This run uses the ASAP7 PDK with modified .lib files. The gates' delay, capacitance and power values were changed, so the results differ from those of the original ASAP7. The other PDK files (.lef, .gds, wire RC) are unchanged.

`config.mk`:
```
export PLATFORM = asap7
export DESIGN_NAME = mealy_seq_detector
export DESIGN_NICKNAME = d
export VERILOG_FILES = /design/src/rtl/mealy_seq_detector.sv
export SDC_FILE = /design/constraint.sdc
export NUM_CORES = 1
export LEC_CHECK = 0
export BUFFER_PORTS_ARGS = -buffer_cell BUFx4_ASAP7_75t_R
export CAP_MARGIN = 25
export CELL_PAD_IN_SITES_DETAIL_PLACEMENT = 1
export CELL_PAD_IN_SITES_GLOBAL_PLACEMENT = 2
export CORE_UTILIZATION = 30
export CORNER = TC
export DETAILED_ROUTE_END_ITERATION = 10
export GPL_TIMING_DRIVEN = 0
export PLACE_DENSITY = 0.82
export SYNTH_ARGS = -nofsm -noshare
export SYNTH_HDL_FRONTEND = slang
export SYNTH_SLANG_ARGS = --single-unit
export TC_NLDM_LIB_FILES = /design/modified/asap7sc7p5t_AO_RVT_TT_nldm_211120.lib /design/modified/asap7sc7p5t_INVBUF_RVT_TT_nldm_220122.lib /design/modified/asap7sc7p5t_OA_RVT_TT_nldm_211120.lib /design/modified/asap7sc7p5t_SIMPLE_RVT_TT_nldm_211120.lib /design/modified/asap7sc7p5t_SEQ_RVT_TT_nldm_220123.lib
```
`constraint.sdc`:
```
# times in ps, capacitances in fF
create_clock -name clk -period 215 [get_ports clk]
set_input_delay 32.25 -clock clk [delete_from_list [all_inputs] [get_ports clk]]
set_output_delay 32.25 -clock clk [all_outputs]
set_load 10 [all_outputs]
```
`src/rtl/mealy_seq_detector.sv`:
```
// Serial Mealy pattern detector with a saturating match counter.
// Tracks how many leading bits of PATTERN are currently matched, using a
// next-state table derived from PATTERN at elaboration time (KMP failure
// function), so no pattern comparison logic exists at run time.
module mealy_seq_detector #(
  parameter int                    PATTERN_LEN = 4,
  parameter logic [PATTERN_LEN-1:0] PATTERN    = 4'b1011,
  parameter bit                    OVERLAP     = 1'b1,
  parameter int                    COUNT_W     = 8
) (
  input  logic               clk,
  input  logic               reset,
  input  logic               en,
  input  logic               control,
  input  logic               clear_count,
  output logic               match,
  output logic               match_q,
  output logic [COUNT_W-1:0] match_count,
  output logic [4:0]         state_dbg
);

  // State = number of pattern bits matched so far (0..PATTERN_LEN-1). The
  // count of states depends on PATTERN_LEN, so a numeric type is used instead
  // of a named enumeration.
  typedef logic [4:0] state_t;

  localparam state_t LAST_S = state_t'(PATTERN_LEN - 1);

  // Longest pattern prefix that is a suffix of (first s pattern bits, then b),
  // capped at PATTERN_LEN-1. On a final-bit match this yields the longest
  // proper border of PATTERN; on any other match it yields s+1.
  function automatic state_t kmp_next(input int s, input int b);
    logic [15:0] seq;
    int          best;
    logic        ok;
    seq = '0;
    for (int j = 0; j < 16; j++) begin
      if (j < s) seq[j] = PATTERN[PATTERN_LEN-1-j];
    end
    seq[s] = b[0];
    best = 0;
    for (int k = 1; k <= 16; k++) begin
      if (k <= s + 1 && k <= PATTERN_LEN - 1) begin
        ok = 1'b1;
        for (int i = 0; i < 16; i++) begin
          if (i < k) begin
            if (PATTERN[PATTERN_LEN-1-i] != seq[s+1-k+i]) ok = 1'b0;
          end
        end
        if (ok) best = k;
      end
    end
    return state_t'(best);
  endfunction

  // Constant next-state table, indexed by [state][incoming bit]. Rows beyond
  // the last legal state are unreachable and tied to zero.
  state_t next_tab [32][2];

  for (genvar gs = 0; gs < 32; gs++) begin : g_row
    for (genvar gb = 0; gb < 2; gb++) begin : g_col
      if (gs < PATTERN_LEN) begin : g_live
        localparam state_t NXT = kmp_next(gs, gb);
        assign next_tab[gs][gb] = NXT;
      end else begin : g_pad
        assign next_tab[gs][gb] = '0;
      end
    end
  end

  state_t state;
  state_t state_nxt;

  // State register: advances only on enabled samples.
  // NOTE: sequential state uses non-blocking assignments so every flop samples
  // pre-edge values regardless of process evaluation order.
  always_ff @(posedge clk or posedge reset) begin
    if (reset) begin
      state <= '0;
    end else if (en) begin
      state <= state_nxt;
    end
  end

  // Next state and Mealy match output from the current state and input bit.
  // NOTE: every signal gets a default at the top so no path leaves one
  // unassigned, which would otherwise infer a latch.
  always_comb begin
    state_nxt = state;
    match     = en & ~reset & (state == LAST_S) & (control == PATTERN[0]);
    if (en) begin
      state_nxt = next_tab[state][control];
      if (match && !OVERLAP) state_nxt = '0;
    end
  end

  // Registered match flag and saturating match counter; clear beats a match.
  always_ff @(posedge clk or posedge reset) begin
    if (reset) begin
      match_q     <= 1'b0;
      match_count <= '0;
    end else begin
      match_q <= match;
      if (clear_count) begin
        match_count <= '0;
      end else if (match && (match_count != '1)) begin
        match_count <= match_count + COUNT_W'(1);
      end
    end
  end

  assign state_dbg = state;

endmodule

```
`asap7_excerpts/config.mk`:
```
# Excerpt of asap7/config.mk
# The design's config.mk overrides what is set with ?=.
export DONT_USE_CELLS          = *x1p*_ASAP7* *xp*_ASAP7*
export DONT_USE_CELLS          += SDF* ICG*
export PLACE_DENSITY ?= 0.60
export MIN_ROUTING_LAYER       ?= M2
export MIN_CLK_ROUTING_LAYER   ?= M4
export MAX_ROUTING_LAYER       ?= M7
```
`asap7_excerpts/tech.lef`:
```
# Excerpt of asap7/lef/asap7_tech_1x_201209.lef
LAYER M1
  TYPE ROUTING ;
  DIRECTION VERTICAL ;
  PITCH 0.036 ;
  WIDTH 0.018 ;
END M1
LAYER M2
  TYPE ROUTING ;
  DIRECTION HORIZONTAL ;
  WIDTH 0.018 ;
  PITCH 0.045 0.036 ;
END M2
LAYER M3
  TYPE ROUTING ;
  DIRECTION VERTICAL ;
  PITCH 0.036 ;
  WIDTH 0.018 ;
END M3
LAYER M4
  TYPE ROUTING ;
  DIRECTION HORIZONTAL ;
  PITCH 0.048 ;
  WIDTH 0.024 ;
END M4
LAYER M5
  TYPE ROUTING ;
  DIRECTION VERTICAL ;
  PITCH 0.048 ;
  WIDTH 0.024 ;
END M5
LAYER M6
  TYPE ROUTING ;
  DIRECTION HORIZONTAL ;
  PITCH 0.064 ;
  WIDTH 0.032 ;
END M6
LAYER M7
  TYPE ROUTING ;
  DIRECTION VERTICAL ;
  PITCH 0.064 ;
  WIDTH 0.032 ;
  TYPE ROUTING ;
  DIRECTION VERTICAL ;
END M7
# Excerpt of asap7/lef/asap7sc7p5t_28_R_1x_220121a.lef
SITE asap7sc7p5t
  CLASS CORE ;
  SIZE 0.054 BY 0.270 ;
END asap7sc7p5t
```
`asap7_excerpts/setRC.tcl`:
```
# Excerpt of asap7/setRC.tcl
# Resistance in kohm and capacitance in fF, per um of wire. Final timing uses extracted values instead.
set_layer_rc -layer M2 -resistance 4.62311E-02 -capacitance 1.84542E-01
set_layer_rc -layer M3 -resistance 3.63251E-02 -capacitance 1.53955E-01
set_layer_rc -layer M4 -resistance 2.03083E-02 -capacitance 1.89434E-01
set_layer_rc -layer M5 -resistance 1.93005E-02 -capacitance 1.71593E-01
set_layer_rc -layer M6 -resistance 1.18619E-02 -capacitance 1.76146E-01
set_layer_rc -layer M7 -resistance 1.25311E-02 -capacitance 1.47030E-01
set_wire_rc -signal -resistance 3.23151E-02 -capacitance 1.73323E-01
set_wire_rc -clock -resistance 5.13971E-02 -capacitance 1.44549E-01
```
`asap7_excerpts/modified/cells.lib`:
```
/* Modified .lib (not the original ASAP7 values) */
/* Excerpt of the modified library that the flow read. Cells: for some kinds of gate, the type with
   the most instances after synthesis of run 1. It also covers part of the worst setup path after
   layout of run 1. Some of that path's arcs have their delay table, with only the index points near
   the path's slews and loads. The other tables are samples, cut to their first index points. All
   files have the units and conditions of the first. Other cells, attributes and tables are omitted.
   */
/* /design/modified/asap7sc7p5t_AO_RVT_TT_nldm_211120.lib (modified) */
library (asap7sc7p5t_AO_RVT_TT_nldm_211120) {
  delay_model : table_lookup;
  capacitive_load_unit (1,ff);
  leakage_power_unit : "1pW";
  time_unit : "1ps";
  voltage_unit : "1V";
  nom_voltage : 0.7;
  lu_table_template (delay_template_7x7_x1) {
    variable_1 : input_net_transition;
    variable_2 : total_output_net_capacitance;
  }
  cell (AO21x1_ASAP7_75t_R) {
    area : 0.08748;
    leakage_power () {
      value : 82.5064;
    }
    pin (Y) {
      direction : output;
      function : "(A1 * A2) + (B)";
      max_capacitance : 46.08;
      timing () {
        related_pin : "A1";
        timing_sense : positive_unate;
        timing_type : combinational;
        cell_rise (delay_template_7x7_x1) {
          index_1 ("5, 10");
          index_2 ("0.72, 1.44, 2.88");
          values ( \
            "12.7897, 15.2999, 19.8614", \
            "13.6395, 16.1486, 20.7058" \
          );
        }
      }
    }
    pin (A1) {
      direction : input;
      capacitance : 0.383657;
    }
    pin (A2) {
      direction : input;
      capacitance : 0.393314;
    }
    pin (B) {
      direction : input;
      capacitance : 0.393809;
    }
  }
}
/* /design/modified/asap7sc7p5t_INVBUF_RVT_TT_nldm_220122.lib (modified) */
library (asap7sc7p5t_INVBUF_RVT_TT_nldm_211120) {
  lu_table_template (delay_template_7x7_x1) {
    variable_1 : input_net_transition;
    variable_2 : total_output_net_capacitance;
  }
  power_lut_template (power_template_7x7_x1) {
    variable_1 : input_transition_time;
    variable_2 : total_output_net_capacitance;
  }
  cell (BUFx2_ASAP7_75t_R) {
    area : 0.0729;
    leakage_power () {
      value : 90.0412;
    }
    pin (Y) {
      direction : output;
      function : "A";
      max_capacitance : 92.16;
      internal_power () {
        related_pin : "A";
        rise_power (power_template_7x7_x1) {
          index_1 ("5, 10");
          index_2 ("1.44, 2.88");
          values ( \
            "0.147724, 0.154788", \
            "0.144626, 0.151104" \
          );
        }
      }
    }
    pin (A) {
      direction : input;
      capacitance : 0.539622;
    }
  }
  cell (BUFx6f_ASAP7_75t_R) {
    area : 0.1458;
    pin (Y) {
      direction : output;
      function : "A";
      max_capacitance : 184.32;
      timing () {
        related_pin : "A";
        timing_sense : positive_unate;
        timing_type : combinational;
        cell_rise (delay_template_7x7_x1) {
          index_1 ("5, 10, 20");
          index_2 ("5.76, 11.52");
          values ( \
            "16.0838, 20.0811", \
            "17.7062, 21.7093", \
            "20.8043, 24.7907" \
          );
        }
        cell_fall (delay_template_7x7_x1) {
          index_1 ("5, 10, 20, 40");
          index_2 ("2.88, 5.76, 11.52");
          values ( \
            "14.9045, 17.018, 20.5523", \
            "16.6247, 18.74, 22.2814", \
            "19.9848, 22.0702, 25.6119", \
            "25.6373, 27.8262, 31.4909" \
          );
        }
      }
    }
    pin (A) {
      direction : input;
      capacitance : 1.2149;
    }
  }
  cell (INVx1_ASAP7_75t_R) {
    area : 0.04374;
    leakage_power () {
      value : 44.5082;
    }
    pin (Y) {
      direction : output;
      function : "!A";
      max_capacitance : 46.08;
      internal_power () {
        related_pin : "A";
        rise_power (power_template_7x7_x1) {
          index_1 ("5, 10, 20");
          index_2 ("0.72, 1.44, 2.88");
          values ( \
            "0.0741614, 0.0761018, 0.0774127", \
            "0.0709046, 0.0727352, 0.0732958", \
            "0.0697626, 0.0709198, 0.0732201" \
          );
        }
      }
    }
    pin (A) {
      direction : input;
      capacitance : 0.607529;
    }
  }
  cell (INVx2_ASAP7_75t_R) {
    area : 0.05832;
    pin (Y) {
      direction : output;
      function : "!A";
      max_capacitance : 92.16;
      timing () {
        related_pin : "A";
        timing_sense : negative_unate;
        timing_type : combinational;
        cell_rise (delay_template_7x7_x1) {
          index_1 ("5, 10, 20");
          index_2 ("1.44, 2.88, 5.76, 11.52");
          values ( \
            "3.63634, 5.27225, 8.51463, 14.8727", \
            "4.63644, 6.26494, 9.48685, 15.8882", \
            "6.19959, 8.29875, 11.6371, 17.9832" \
          );
        }
      }
    }
    pin (A) {
      direction : input;
      capacitance : 1.16895;
    }
  }
}
/* /design/modified/asap7sc7p5t_OA_RVT_TT_nldm_211120.lib (modified) */
library (asap7sc7p5t_OA_RVT_TT_nldm_211120) {
  lu_table_template (delay_template_7x7_x1) {
    variable_1 : input_net_transition;
    variable_2 : total_output_net_capacitance;
  }
  cell (OAI21x1_ASAP7_75t_R) {
    area : 0.11664;
    leakage_power () {
      value : 145.688;
    }
    pin (Y) {
      direction : output;
      function : "(!A1 * !A2) + (!B)";
      max_capacitance : 46.08;
      timing () {
        related_pin : "A1";
        timing_sense : negative_unate;
        timing_type : combinational;
        cell_rise (delay_template_7x7_x1) {
          index_1 ("5, 10");
          index_2 ("0.72, 1.44, 2.88");
          values ( \
            "5.99233, 7.64521, 10.9256", \
            "6.87219, 8.54166, 11.8427" \
          );
        }
      }
    }
    pin (A1) {
      direction : input;
      capacitance : 0.934416;
    }
    pin (A2) {
      direction : input;
      capacitance : 0.800097;
    }
    pin (B) {
      direction : input;
      capacitance : 1.05058;
    }
  }
}
/* /design/modified/asap7sc7p5t_SIMPLE_RVT_TT_nldm_211120.lib (modified) */
library (asap7sc7p5t_SIMPLE_RVT_TT_nldm_211120) {
  lu_table_template (delay_template_7x7_x1) {
    variable_1 : input_net_transition;
    variable_2 : total_output_net_capacitance;
  }
  cell (AND3x1_ASAP7_75t_R) {
    area : 0.08748;
    leakage_power () {
      value : 66.5016;
    }
    pin (Y) {
      direction : output;
      function : "(A * B * C)";
      max_capacitance : 46.08;
      timing () {
        related_pin : "A";
        timing_sense : positive_unate;
        timing_type : combinational;
        cell_rise (delay_template_7x7_x1) {
          index_1 ("5, 10, 20");
          index_2 ("0.72, 1.44");
          values ( \
            "14.6751, 17.2094", \
            "15.5433, 18.1092", \
            "17.4636, 19.9557" \
          );
        }
      }
    }
    pin (A) {
      direction : input;
      capacitance : 0.401033;
    }
    pin (B) {
      direction : input;
      capacitance : 0.37605;
    }
    pin (C) {
      direction : input;
      capacitance : 0.375557;
    }
  }
  cell (NAND2x1_ASAP7_75t_R) {
    area : 0.08748;
    leakage_power () {
      value : 113.132;
    }
    pin (Y) {
      direction : output;
      function : "(!A) + (!B)";
      max_capacitance : 46.08;
      timing () {
        related_pin : "A";
        timing_sense : negative_unate;
        timing_type : combinational;
        cell_rise (delay_template_7x7_x1) {
          index_1 ("5, 10, 20");
          index_2 ("0.72, 1.44, 2.88");
          values ( \
            "6.84889, 8.80526, 12.621", \
            "7.98105, 10.0016, 13.8047", \
            "10.3955, 12.378, 16.2281" \
          );
        }
      }
    }
    pin (A) {
      direction : input;
      capacitance : 0.851557;
    }
    pin (B) {
      direction : input;
      capacitance : 0.851685;
    }
  }
  cell (NOR2x1_ASAP7_75t_R) {
    area : 0.08748;
    leakage_power () {
      value : 98.4754;
    }
    pin (Y) {
      direction : output;
      function : "(!A * !B)";
      max_capacitance : 46.08;
      timing () {
        related_pin : "A";
        timing_sense : negative_unate;
        timing_type : combinational;
        cell_rise (delay_template_7x7_x1) {
          index_1 ("5, 10, 20");
          index_2 ("0.72, 1.44");
          values ( \
            "5.31779, 6.92535", \
            "6.17932, 7.79957", \
            "7.54718, 9.3501" \
          );
        }
      }
    }
    pin (A) {
      direction : input;
      capacitance : 0.670911;
    }
    pin (B) {
      direction : input;
      capacitance : 0.681511;
    }
  }
  cell (OR3x1_ASAP7_75t_R) {
    area : 0.08748;
    leakage_power () {
      value : 84.9564;
    }
    pin (Y) {
      direction : output;
      function : "(A) + (B) + (C)";
      max_capacitance : 46.08;
    }
    pin (A) {
      direction : input;
      capacitance : 0.532358;
    }
    pin (B) {
      direction : input;
      capacitance : 0.497756;
    }
    pin (C) {
      direction : input;
      capacitance : 0.498013;
    }
  }
  cell (OR5x1_ASAP7_75t_R) {
    area : 0.11664;
    pin (Y) {
      direction : output;
      function : "(A) + (B) + (C) + (D) + (E)";
      max_capacitance : 46.08;
      timing () {
        related_pin : "E";
        timing_sense : positive_unate;
        timing_type : combinational;
        cell_fall (delay_template_7x7_x1) {
          index_1 ("10, 20");
          index_2 ("0.72, 1.44");
          values ( \
            "41.4118, 45.4354", \
            "43.0892, 47.1174" \
          );
        }
      }
    }
    pin (A) {
      direction : input;
      capacitance : 0.464995;
    }
    pin (B) {
      direction : input;
      capacitance : 0.4227;
    }
    pin (C) {
      direction : input;
      capacitance : 0.421205;
    }
    pin (D) {
      direction : input;
      capacitance : 0.421772;
    }
    pin (E) {
      direction : input;
      capacitance : 0.45535;
    }
  }
  cell (TIEHIx1_ASAP7_75t_R) {
    area : 0.04374;
    leakage_power () {
      value : 0.710235;
    }
    pin (H) {
      direction : output;
      function : "1";
    }
  }
}
/* /design/modified/asap7sc7p5t_SEQ_RVT_TT_nldm_220123.lib (modified) */
library (asap7sc7p5t_SEQ_RVT_TT_nldm_220123) {
  lu_table_template (delay_template_7x7) {
    variable_1 : input_net_transition;
    variable_2 : total_output_net_capacitance;
  }
  power_lut_template (passive_power_template_7x1) {
    variable_1 : input_transition_time;
  }
  cell (DFFASRHQNx1_ASAP7_75t_R) {
    area : 0.37908;
    leakage_power () {
      value : 184.675;
    }
    pin (QN) {
      direction : output;
      function : "IQN";
      max_capacitance : 46.08;
      timing () {
        related_pin : "CLK";
        timing_sense : non_unate;
        timing_type : rising_edge;
        cell_fall (delay_template_7x7) {
          index_1 ("10, 20");
          index_2 ("1.44, 2.88");
          values ( \
            "32.9218, 37.92", \
            "34.7693, 39.7684" \
          );
        }
      }
    }
    pin (CLK) {
      direction : input;
      capacitance : 0.314771;
      internal_power () {
        when : "(!D * !RESETN * !SETN * !QN)";
        rise_power (passive_power_template_7x1) {
          index_1 ("5, 10, 20");
          values ( \
            "0.250993, 0.248262, 0.243674" \
          );
        }
      }
    }
    pin (D) {
      direction : input;
      capacitance : 0.381942;
    }
    pin (RESETN) {
      direction : input;
      capacitance : 0.503057;
    }
    pin (SETN) {
      direction : input;
      capacitance : 0.734026;
    }
    ff (IQN,IQNN) {
      clear : "!SETN";
      clocked_on : "CLK";
      next_state : "!D";
      preset : "!RESETN";
    }
  }
}
```
# results with the modified .lib
Word level (Yosys, flattened, before mapping)
Memory sizes are Yosys's and may differ from the RTL's.
Index checks and enable logic that the tools add are counted.
{"block": "totals", "register_bits": 14, "romBits": 320, "in_bits": 5, "mem_count": 1}
{"name": "(no name shown)", "depth": 32, "width": 10, "rd": 1, "rd_ports_with_merged_regs": 0, "write_ports": 0, "line_no": "92", "source": "state_nxt = next_tab[state][control];"}
{"block": "op_classes", "addsub": 1, "magnitude_cmp": 2, "eq_ne": 2, "muxes": 7, "n_bitwise": 6, "n_reduce_logical": 2}
{"op": "10-bit 2-to-1 mux", "count": 2}
{"op": "8-bit 2-to-1 mux", "count": 2}
{"op": "5-bit 2-to-1 mux", "count": 3}
{"op": "8-bit by 1-bit adder with 8-bit output (second input constant)", "count": 1}
{"op": "8-bit inequality test (second input constant)", "count": 1}
{"op": "6-bit greater-or-equal comparator (second input constant)", "count": 1}
{"op": "5-bit NOT with 6-bit output", "count": 1}
{"op": "5-bit by 2-bit equality test with 1-bit output (second input constant)", "count": 1}
{"op": "1-bit AND", "count": 3}
{"op": "2-bit greater-or-equal comparator (second input constant)", "count": 1}
{"op": "1-bit NOT with 2-bit output", "count": 1}
{"op": "2-bit nonzero test", "count": 1}
{"op": "1-bit logical AND", "count": 1}
{"op": "1-bit NOT", "count": 1}

Logic depth before layout (Yosys ltp)
Gate-level depths: netlist of run 1.
{"block": "logic_depth", "depth_word": 7, "depth_mapped": 7}

Least setup slack after synthesis of run 1
No wires, ideal clock.
{"block": "synth_path", "kind": "input -> register", "start": "input control", "end": "register match_count[2]", "t_arrival_ps": 185.2, "required_ps": 204.9, "setup_slack_ps": 19.7, "stages": 7, "n_path_buf": 2, "cell_sequence": "INVx1 -> OR5x1 -> BUFx3 -> INVx1 -> AND5x1 -> AO21x1 -> BUFx2"}
{"block": "synth_via", "elab_chain_len": 3}
{"item": "start, declared", "line_no": "14", "source": "input logic control,"}
{"item": "1-bit AND", "line_no": "90", "source": "match = en & ~reset & (state == LAST_S) & (control == PATTERN[0]);"}
{"item": "net match", "line_no": "16", "source": "output logic match,"}
{"item": "1-bit logical AND", "line_no": "106", "source": "end else if (match && (match_count != '1)) begin"}
{"item": "2-bit nonzero test (no line)"}
{"item": "end signal, assigned", "line_no": "107", "source": "match_count <= match_count + COUNT_W'(1);"}
{"item": "end, declared", "line_no": "18", "source": "output logic [COUNT_W-1:0] match_count,"}
The timed path passes the listed nets, and every way through them passes these cells.
A chain may end at the register's enable or synchronous reset.

Worst setup path after layout of run 1
{"block": "layout_path", "start": "register state[0] (netlist: state_dbg[0])", "end": "output match"}
{"block": "layout_via", "elab_chain_len": 3}
{"item": "start, declared", "line_no": "71", "source": "state_t state;"}
{"item": "start signal, assigned", "line_no": "81", "source": "state <= state_nxt;"}
{"item": "5-bit by 2-bit equality test with 1-bit output", "line_no": "90"}
{"item": "1-bit AND (2 in a row)", "line_no": "90"}
{"item": "end, declared", "line_no": "16"}
No other way between the ends.

Cells and area after synthesis of run 1, for the excerpt's cell types
{"lib_cell": "INVx1", "count": 17, "total_area_um2": 0.744}
{"lib_cell": "DFFASRHQNx1", "count": 11, "total_area_um2": 4.170}
{"lib_cell": "BUFx2", "count": 10, "total_area_um2": 0.729}
{"lib_cell": "AND3x1", "count": 6, "total_area_um2": 0.525}
{"lib_cell": "AO21x1", "count": 6, "total_area_um2": 0.525}
{"lib_cell": "NOR2x1", "count": 6, "total_area_um2": 0.525}
{"lib_cell": "OR3x1", "count": 5, "total_area_um2": 0.437}
{"lib_cell": "OAI21x1", "count": 3, "total_area_um2": 0.350}
{"lib_cell": "OR5x1", "count": 2, "total_area_um2": 0.233}
{"lib_cell": "BUFx6f", "count": 1, "total_area_um2": 0.146}
{"lib_cell": "NAND2x1", "count": 1, "total_area_um2": 0.087}
{"lib_cell": "TIEHIx1", "count": 1, "total_area_um2": 0.044}
{"lib_cell": "other types (9)", "count": 13, "total_area_um2": 1.356}
{"lib_cell": "total", "count": 82, "total_area_um2": 9.871}

Slew, load and delay along the final worst setup path of run 1
With extracted wires. A load is pins plus wire; the timer also models wire resistance, so a delay can differ from the table's value at that load.
{"block": "layout_launch", "kind": "register -> output", "launch_clk_at_ps": 37.0}
{"lib_cell": "DFFASRHQNx1", "pins": "CLK->QN", "edge_in_out": "rise->fall", "input_wire_delay_ps": 0.0, "input_slew_ps": 19.4, "fanout": 3, "output_load_fF": 1.85, "arc_delay_ps": 36.0, "out_arrival_ps": 73.0}
{"lib_cell": "OR5x1", "pins": "E->Y", "edge_in_out": "fall->fall", "input_wire_delay_ps": 0.2, "input_slew_ps": 17.3, "fanout": 1, "output_load_fF": 1.24, "arc_delay_ps": 45.5, "out_arrival_ps": 118.8}
{"lib_cell": "BUFx6f", "pins": "A->Y", "edge_in_out": "fall->fall", "input_wire_delay_ps": 0.0, "input_slew_ps": 17.8, "fanout": 10, "output_load_fF": 8.03, "arc_delay_ps": 21.8, "out_arrival_ps": 140.6}
{"lib_cell": "INVx2", "pins": "A->Y", "edge_in_out": "fall->rise", "input_wire_delay_ps": 2.0, "input_slew_ps": 15.7, "fanout": 5, "output_load_fF": 3.74, "arc_delay_ps": 8.2, "out_arrival_ps": 150.9}
{"lib_cell": "BUFx6f", "pins": "A->Y", "edge_in_out": "rise->rise", "input_wire_delay_ps": 0.6, "input_slew_ps": 11.6, "fanout": 1, "output_load_fF": 10.10, "arc_delay_ps": 20.8, "out_arrival_ps": 172.3}
{"block": "layout_path_end", "t_arrival_ps": 173.1, "required_ps": 182.8, "setup_slack_ps": 9.7}

# results with the modified .lib
==> results of run 1 <==
-- final timing paths --
path                                     start        endpoint  slack, ps  cells after the start
worst max-delay path              state_dbg[0]           match         10                      4
worst max register to register  match_count[0]  match_count[6]         16                      5
worst min-delay path               clear_count  match_count[7]         14                      2
min in group asynchronous                reset    state_dbg[0]         17                      2
max in group asynchronous                reset  match_count[5]        185                      2
worst min register to register  match_count[7]  match_count[7]         37                      1
-- synth_stat cells (all sizes together) --
library cell and n:
AND3 6, TIELO 1, OR5 2, AND5 2, BUF 12, TIEHI 1
INV 17, NAND2 1, AO21 6, OA21 1, NOR2 6, DFFASRHQN 11
AOI21 1, OAI21 3, OR2 1, OA211 1, OR3 5, OR4 5
-- what timing repair did --
item                                    CTS  global route
cloned                                    0             0
endpoints found under the setup margin    1             1
gates resized for setup                   2             2
-- metrics by stage --
stage	area, um2	hold slack (ps)	power [mW]	setup WS (ps)
2_1_floorplan	10.4	29.8	0.0538	19.7
3_3_place_gp	13.2	37.3	0.0599	12.0
3_5_place_dp	13.2	37.6	0.0600	11.0
4_1_cts	13.5	13.0	0.0934	2.28
5_1_grt	13.6	11.6	0.0970	4.26
6_report	13.6	13.7	0.0933	9.70
-- power by group through the flow --
stage / registers (mW) / clock network, mW / logic [mW]
after floorplan: 0.0371 / 0 / 0.0167
after global placement: 0.0373 / 0 / 0.0226
after detailed placement: 0.0372 / 0 / 0.0227
after CTS: 0.0364 / 0.0341 / 0.0229
after global routing: 0.0364 / 0.0365 / 0.0241
final: 0.0364 / 0.0339 / 0.0230
-- worst max-delay path: cells and delay by family, from the launching register on --
family                 cells  cell delay [ps]
buffers and inverters      3               51
and+or+nand+nor            1               46
DFF                        1               36
-- sequential cells by signal, summed over array words and instances, names as in the netlist --
name         flops
match_count      8
match_q          1
state_dbg        2
-- layout make-up --
cell class | count | area [um2] | share of cell area (%)
tie cells | 14 | 0.612 | 4.50
multi-input cells | 40 | 3.91 | 28.7
inverters | 17 | 0.758 | 5.57
flip-flops and latches | 11 | 4.17 | 30.7
clock buffers | 4 | 0.292 | 2.14
repair buffers | 16 | 1.68 | 12.3
well taps | 40 | 1.17 | 8.57
plain buffers | 12 | 1.02 | 7.50
-- logic make-up (layout without fill, tap and decap cells) --
family	count (synthesis)	after routing	synth area share, %
buffers and inverters	29	49	17.3
and+or+nand+nor	28	28	27.3
AOI/OAI and AO/OA	12	12	12.3
DFF	11	11	42.2
other	2	14	0.886
-- layer usage --
| metal | wire, um | GRT usage [%] | up-vias |
|---|---|---|---|
| M4 | 19 | 2.38 | 13 |
| M1 | - | - | 310 |
| M6 | 0 | 0 | 0 |
| M3 | 99 | 9.11 | 43 |
| M5 | 7 | 1.79 | 0 |
| M2 | 70 | 8.35 | 439 |
| M7 | 0 | 0 | - |
==> impl_metrics.json, run 1 <==
{
  "ys_ff_latch": 11,
  "vias": 805,
  "setup_tns_ps": 0,
  "min_path_type": "input port to register",
  "postCtsSetupRepairBufs": 0,
  "period_minus_slack_ps": 205,
  "setup_viol": 0,
  "cts_max_level": 1,
  "cts.clk_slew.worst_paths_ps": 19,
  "worst_pin_slew_ps": 42.8,
  "clk_latency_ps": 37,
  "die_w_um": 7.74,
  "rsz0062_at_grt": "no",
  "synth_largest_area_cell": "DFFASRHQNx1",
  "cts_tree": "done",
  "finalCritPeriodShare_pct": 95.5,
  "cts_buffer_depth": 2,
  "ios": 20,
  "synth_top_area_share_pct": 42.2,
  "clockPowerShare_pct": 36.4,
  "firstDrtPassIters": 1,
  "powerDensity_nw_per_um2": 6860,
  "core_um2": 30.6,
  "crit_required_ps": 183,
  "placed_cells": 150,
  "outcome": "finished clean",
  "dr.first_iter.drc_count": 0,
  "max_slew_margin_pct": 86.6,
  "cp_max_fo": 10,
  "globalRouteTotalUtil_pct": 4.42,
  "nets": 120,
  "drt-vias-per-instance": 5.23,
  "grt_pass1_wl_um": 330,
  "setup.worst_path.start_class": "register",
  "io_buffers": 16,
  "wl_per_cell_um": 1.27,
  "routabilityCongestion": 0.476,
  "finalHoldViolCount": 0,
  "grt_pass1_vias": 799,
  "leakagePower_nw": 8.36,
  "place_hpwl_um": 156,
  "cp.arrival_ps": 173,
  "num_rows": 20,
  "cap_violations": 0,
  "syn_to_final_growth_pct": 37.8,
  "overflow": 0,
  "fmax_mhz": 4870,
  "power.internal_mw": 0.0581,
  "drive_gt1_share_pct": 33.3,
  "num_antenna_cells": 0,
  "hold_buffers": 0,
  "post-route-util_pct": 44.4,
  "layout_common_cells": "INVx1 (16), BUFx4 (15), BUFx2 (14)",
  "ys_seq_area_share_pct": 42.2,
  "crit_path_max_incr_delay_ps": 46,
  "worstSetupPathType": "register to output pin",
  "p_sw_share_pct": 37.7,
  "synthTopCellsByArea": "DFFASRHQNx1 (42%), INVx1 (7.5%), BUFx2 (7.4%)",
  "cts_buffers": 3,
  "grt_max_degree": 12,
  "clock_sink_count": 11,
  "avgSynthCellArea_um2": 0.120,
  "routed_wl_um": 196,
  "endpoint_kind": "output pin",
  "peakVddDrop_mv": 2.95,
  "nFillCells": 217,
  "die-area_um2": 59.8,
  "slew_violations": 0,
  "ys_warn_count": 1,
  "path_common_cell": "BUFx6f",
  "crit_path_cell_trace": "OR5x1 -> BUFx6f -> INVx2 -> BUFx6f",
  "cts_root_buf": "BUFx2",
  "antenna_left": 0,
  "fp.dieH_um": 7.74,
  "seqPwrFrac_pct": 39.0,
  "slowest_stage": "OR5x1",
  "start_util_pct": 32.2,
  "switchingPower_mw": 0.0351,
  "finClkSkew_ps": 3.53,
  "fin_cells": 154,
  "syn_area_um2": 9.87,
  "layout_commonest_cell": "INVx1",
  "power_frac_comb_pct": 24.7,
  "drc": 0,
  "synth_cell_type_count": 21,
  "syn_inst": 82
}
(Power assumes the default switching activity.)
==> run 2: changes to the inputs <==
==> constraint.sdc (replaced) <==
# times in ps, capacitances in fF
create_clock -name clk -period 215 [get_ports clk]
set_input_delay 32.25 -clock clk [delete_from_list [all_inputs] [get_ports clk]]
set_output_delay 32.25 -clock clk [all_outputs]
set_load 1 [all_outputs]
# results with the modified .lib
==> run 2 against run 1 <==
Core utilization grew 0.095 points. Design area grew 0.21%. Non-clock buffer count grew 1. Clock skew shrank 0.46 ps. Flip-flop and latch count is the same. Largest power group unchanged. Register-to-register slack is essentially flat. Clock power shrank 1%. Hold slack gained 0.13 ps. Critical path depth is the same. First-iteration DRC count grew 1. Sequential share of layout area shrank 0.066 points.
==> impl_metrics.json, run 2 (synthesis gave the netlist of run 1 again) <==
{
  "outcome": "finished clean",
  "powerDensity_nw_per_um2": 6150,
  "worstSetupPathType": "register to output pin",
  "fin_cells": 155,
  "grt_max_degree": 12,
  "min_path_type": "input port to register",
  "wl_m2_um": 67,
  "setup_viol": 0,
  "leakagePower_nw": 8.35,
  "endpoint_kind": "output pin",
  "drc": 0,
  "peakVddDrop_mv": 2.85,
  "setup.worst_path.start_class": "register",
  "fmax_mhz": 4850,
  "cap_violations": 0,
  "hold_buffers": 0,
  "start_util_pct": 32.2,
  "routed_wl_um": 194,
  "worst_pin_slew_ps": 41.9,
  "cts_buffer_depth": 2,
  "place_worst_setup_slack_ps": 15.0,
  "cts_tree": "done",
  "clk_latency_ps": 37,
  "cts_buffers": 3,
  "final_area_um2": 13.6,
  "grt_pass1_vias": 797,
  "cts.clk_slew.worst_paths_ps": 19,
  "min_path_cells": 2,
  "fin_ws_ps": 8.85,
  "syn_to_final_growth_pct": 38.1,
  "slew_violations": 0,
  "r2r_setup_slack_ps": 17,
  "layout_commonest_cell": "INVx1",
  "cp.arrival_ps": 174,
  "fp.dieH_um": 7.74,
  "dr.first_iter.drc_count": 1,
  "nFillCells": 218,
  "slowest_stage": "OR5x1",
  "die-area_um2": 59.8,
  "drt-vias-per-instance": 4.95,
  "rsz0062_at_grt": "no",
  "clock_sink_count": 11,
  "overflow": 0,
  "drive_gt1_share_pct": 33.0,
  "cts_root_buf": "BUFx2",
  "post-route-util_pct": 44.5,
  "cp_max_fo": 6,
  "setup_tns_ps": 0,
  "ios": 20,
  "grt_pass1_wl_um": 330,
  "nets": 121,
  "r2r-start": "match_count[0]",
  "rr_worst_depth": 5,
  "routabilityCongestion": 0.476,
  "cts_max_level": 1,
  "hold-path-endpoint": "match_count[7]",
  "num_antenna_cells": 0,
  "worstReg2RegEnd": "match_count[6]",
  "place_hpwl_um": 156,
  "largest_reg_flops": 8,
  "wl_per_cell_um": 1.25,
  "placed_cells": 150,
  "crit_required_ps": 183,
  "crit_path_cell_trace": "OR5x1 -> BUFx6f -> INVx1 -> BUFx4",
  "hold_start": "clear_count",
  "place_area_um2": 13.2,
  "vias": 767,
  "regMostFlops": "match_count",
  "whs_ps": 13.8,
  "crit_path_max_incr_delay_ps": 46,
  "num_rows": 20,
  "core_um2": 30.6,
  "layout_common_cells": "INVx1 (17), BUFx4 (16), BUFx2 (14)",
  "total_power_mw": 0.0838,
  "max_slew_margin_pct": 86.9,
  "route.m3.wl_um": 96,
  "antenna_left": 0,
  "finalCritPeriodShare_pct": 95.9,
  "die_w_um": 7.74,
  "finalHoldViolCount": 0,
  "finClkSkew_ps": 3.08,
  "firstDrtPassIters": 2,
  "period_minus_slack_ps": 206,
  "route.m4.wl_um": 20,
  "globalRouteTotalUtil_pct": 4.43,
  "io_buffers": 16
}
[run 2: per-layer routing]
metal / part of all wire (%) / track usage [%] / up-vias
M6: 0 / 0 / 0
M3: 49 / 9.00 / 43
M2: 35 / 8.54 / 398
M5: 5.2 / 1.93 / 0
M4: 10 / 2.24 / 14
M1: - / - / 312
M7: 0 / 0 / -
[run 2: worst max-delay path, delay by kind of cell, from the launching register on]
kind	cells	cell delay, ps
buf+inv	3	54
simple gates	1	46
flops	1	36
[run 2: timing repair]
action                     in CTS  in global routing
setup endpoints to repair       0                  1
resized for setup               0                  1
setup buffers                   0                  1
[run 2: final cells by class]
type | instances | area (um2) | share of cell area (%)
tap | 40 | 1.17 | 8.56
inverter | 17 | 0.744 | 5.45
multi-input combinational | 40 | 3.91 | 28.7
timing repair buffer | 17 | 1.72 | 12.6
sequential | 11 | 4.17 | 30.6
tie | 14 | 0.612 | 4.49
clock buffer | 4 | 0.292 | 2.14
buffer | 12 | 1.02 | 7.49
[run 2: how the worst max path moves through the flow]
| stage | from | to | slack, ps | depth (start not counted) |
|---|---|---|---|---|
| 2_1_floorplan | match_count[0] | match_count[6] | 30 | 5 |
| 3_3_place_gp | control | match_count[2] | 16 | 8 |
| 3_5_place_dp | control | match_count[2] | 15 | 8 |
| 4_1_cts | state_dbg[0] | match | 4 | 4 |
| 5_1_grt | state_dbg[0] | match | 2 | 4 |
| 6_report | state_dbg[0] | match | 9 | 4 |
[run 2: report_power, final]
part           switching (mW)  internal (mW)
clock                  0.0174         0.0160
sequential            0.00116         0.0352
combinational         0.00726        0.00679
==> run 3: changes to the inputs <==
--- a/config.mk
+++ b/config.mk
@@ -14,5 +14,5 @@
 export DETAILED_ROUTE_END_ITERATION = 10
 export GPL_TIMING_DRIVEN = 0
-export PLACE_DENSITY = 0.82
+export PLACE_DENSITY = 0.85
 export SYNTH_ARGS = -nofsm -noshare
 export SYNTH_HDL_FRONTEND = slang
==> constraint.sdc (replaced) <==
# times in ps, capacitances in fF
create_clock -name clk -period 215 [get_ports clk]
set_input_delay 53.75 -clock clk [delete_from_list [all_inputs] [get_ports clk]]
set_output_delay 53.75 -clock clk [all_outputs]
set_load 0.5 [all_outputs]
# results with the modified .lib
==> run 3 against run 2 <==
Design area is 1.2% higher. Clock power hardly changed. First-iteration DRC count grew to 23 times the previous value. Worst setup slack worse by 4.0 ps. Sequential power about the same. Total power fell by 0.34%. Flip-flop and latch count did not move. Clock-buffer cell count unchanged. Wire length rose by 4.6%.
==> impl_metrics.json, run 3 (synthesis gave the netlist of run 1 again) <==
{
  "p_sw_share_pct": 30.4,
  "max_slew_margin_pct": 87.8,
  "die-area_um2": 59.8,
  "fp.dieH_um": 7.74,
  "worst_pin_slew_ps": 39.2,
  "firstDrtPassIters": 2,
  "nFillCells": 233,
  "cts_buffers": 3,
  "final_area_um2": 13.8,
  "finalCritPeriodShare_pct": 97.8,
  "finalHoldViolCount": 0,
  "place_hpwl_um": 163,
  "setup.worst_path.start_class": "input port",
  "layout_common_cells": "INVx1 (15), BUFx2 (14), BUFx4 (14)",
  "core_um2": 30.6,
  "num_antenna_cells": 0,
  "grt_max_degree": 12,
  "clockPowerShare_pct": 39.7,
  "nets": 122,
  "dr.first_iter.drc_count": 23,
  "regMostFlops": "match_count",
  "antenna_left": 0,
  "route.m3.wl_um": 102,
  "rsz0062_at_grt": "no",
  "endpoint_kind": "output pin",
  "cts_max_level": 1,
  "slew_violations": 0,
  "wl_per_cell_um": 1.30,
  "syn_to_final_growth_pct": 39.7,
  "setup_viol": 0,
  "place_worst_setup_slack_ps": -20.0,
  "fin_ws_ps": 4.83,
  "routabilityCongestion": 0.473,
  "drc": 0,
  "start_util_pct": 32.2,
  "crit_required_ps": 161,
  "wl_m2_um": 75,
  "power_frac_comb_pct": 16.7,
  "vias": 792,
  "largest_reg_flops": 8,
  "layout_commonest_cell": "INVx1",
  "seqPwrFrac_pct": 43.6,
  "post-route-util_pct": 45.0,
  "drt-vias-per-instance": 5.08,
  "clock_sink_count": 11,
  "outcome": "finished clean",
  "drive_gt1_share_pct": 35.3,
  "clk_latency_ps": 36,
  "cts.clk_slew.worst_paths_ps": 16,
  "overflow": 0,
  "min_path_type": "input port to register",
  "grt_pass1_wl_um": 337,
  "worstSetupPathType": "input port to output pin",
  "peakVddDrop_mv": 2.87,
  "routed_wl_um": 203,
  "cp.arrival_ps": 156,
  "leakagePower_nw": 8.61,
  "finClkSkew_ps": 2.07,
  "place_area_um2": 13.2,
  "power.internal_mw": 0.0582,
  "total_power_mw": 0.0835,
  "ios": 20,
  "cap_violations": 0,
  "cp_max_fo": 3,
  "io_buffers": 16,
  "globalRouteTotalUtil_pct": 4.47,
  "setup_tns_ps": 0,
  "grt_pass1_vias": 763,
  "cts_root_buf": "BUFx2",
  "cts_buffer_depth": 2,
  "die_w_um": 7.74,
  "num_rows": 20,
  "powerDensity_nw_per_um2": 6060,
  "route.m4.wl_um": 18,
  "switchingPower_mw": 0.0254,
  "cts_tree": "done",
  "fmax_mhz": 4760,
  "period_minus_slack_ps": 210
}
## run 3: what timing repair did
action                                  in CTS  in global routing
resized for setup                            6                  0
endpoints found under the setup margin       1                  0
hold buffers                                 0                  0
endpoints found under the hold margin        0                  0
setup buffers                                2                  0
## run 3: final cells by class
type / count / area (um2) / area share (%)
clock buffer: 4 / 0.292 / 2.11
sequential: 11 / 4.17 / 30.2
multi-input combinational: 40 / 3.91 / 28.3
timing repair buffer: 18 / 1.84 / 13.3
tap: 40 / 1.17 / 8.46
buffer: 12 / 1.02 / 7.40
inverter: 17 / 0.787 / 5.71
tie: 14 / 0.612 / 4.44
## run 3: routing by layer
| layer | track usage, % | up-vias | part of all wire (%) |
|---|---|---|---|
| M1 | - | 314 | - |
| M2 | 8.68 | 427 | 37 |
| M3 | 9.27 | 39 | 50 |
| M4 | 2.24 | 12 | 8.9 |
| M5 | 1.65 | 0 | 3.4 |
| M6 | 0 | 0 | 0 |
| M7 | 0 | - | 0 |
## run 3: power by group through the flow
| stage | logic (mW) | registers, mW | clock network, mW |
|---|---|---|---|
| 2_1_floorplan | 0.00747 | 0.0371 | 0 |
| 3_3_place_gp | 0.0132 | 0.0373 | 0 |
| 3_5_place_dp | 0.0134 | 0.0373 | 0 |
| 4_1_cts | 0.0141 | 0.0364 | 0.0338 |
| 5_1_grt | 0.0151 | 0.0365 | 0.0357 |
| 6_report | 0.0140 | 0.0364 | 0.0332 |
## run 3: worst paths after layout
check	to	cells after the start	slack [ps]	start
setup / recovery	match	5	5	reset
hold / removal	match_count[7]	2	35	clear_count
setup reg to reg	match_count[6]	5	19	match_count[0]
hold reg to reg	match_count[7]	1	38	match_count[7]
max in group asynchronous	match_count[5]	2	165	reset
min in group asynchronous	state_dbg[0]	2	39	reset
## run 3: critical path, cell delays in order
cell and delay, ps:
BUFx4 22, OR5x1 44, BUFx6f 19, INVx3 4, BUFx4f 13
## run 3: through the flow
stage / instances / hold WS [ps]
finish: 156 / 34.9
CTS: 156 / 34.6
detailed placement: 150 / 37.7
global placement: 150 / 37.2
global route: 156 / 34.2
floorplan: 94 / 35.0
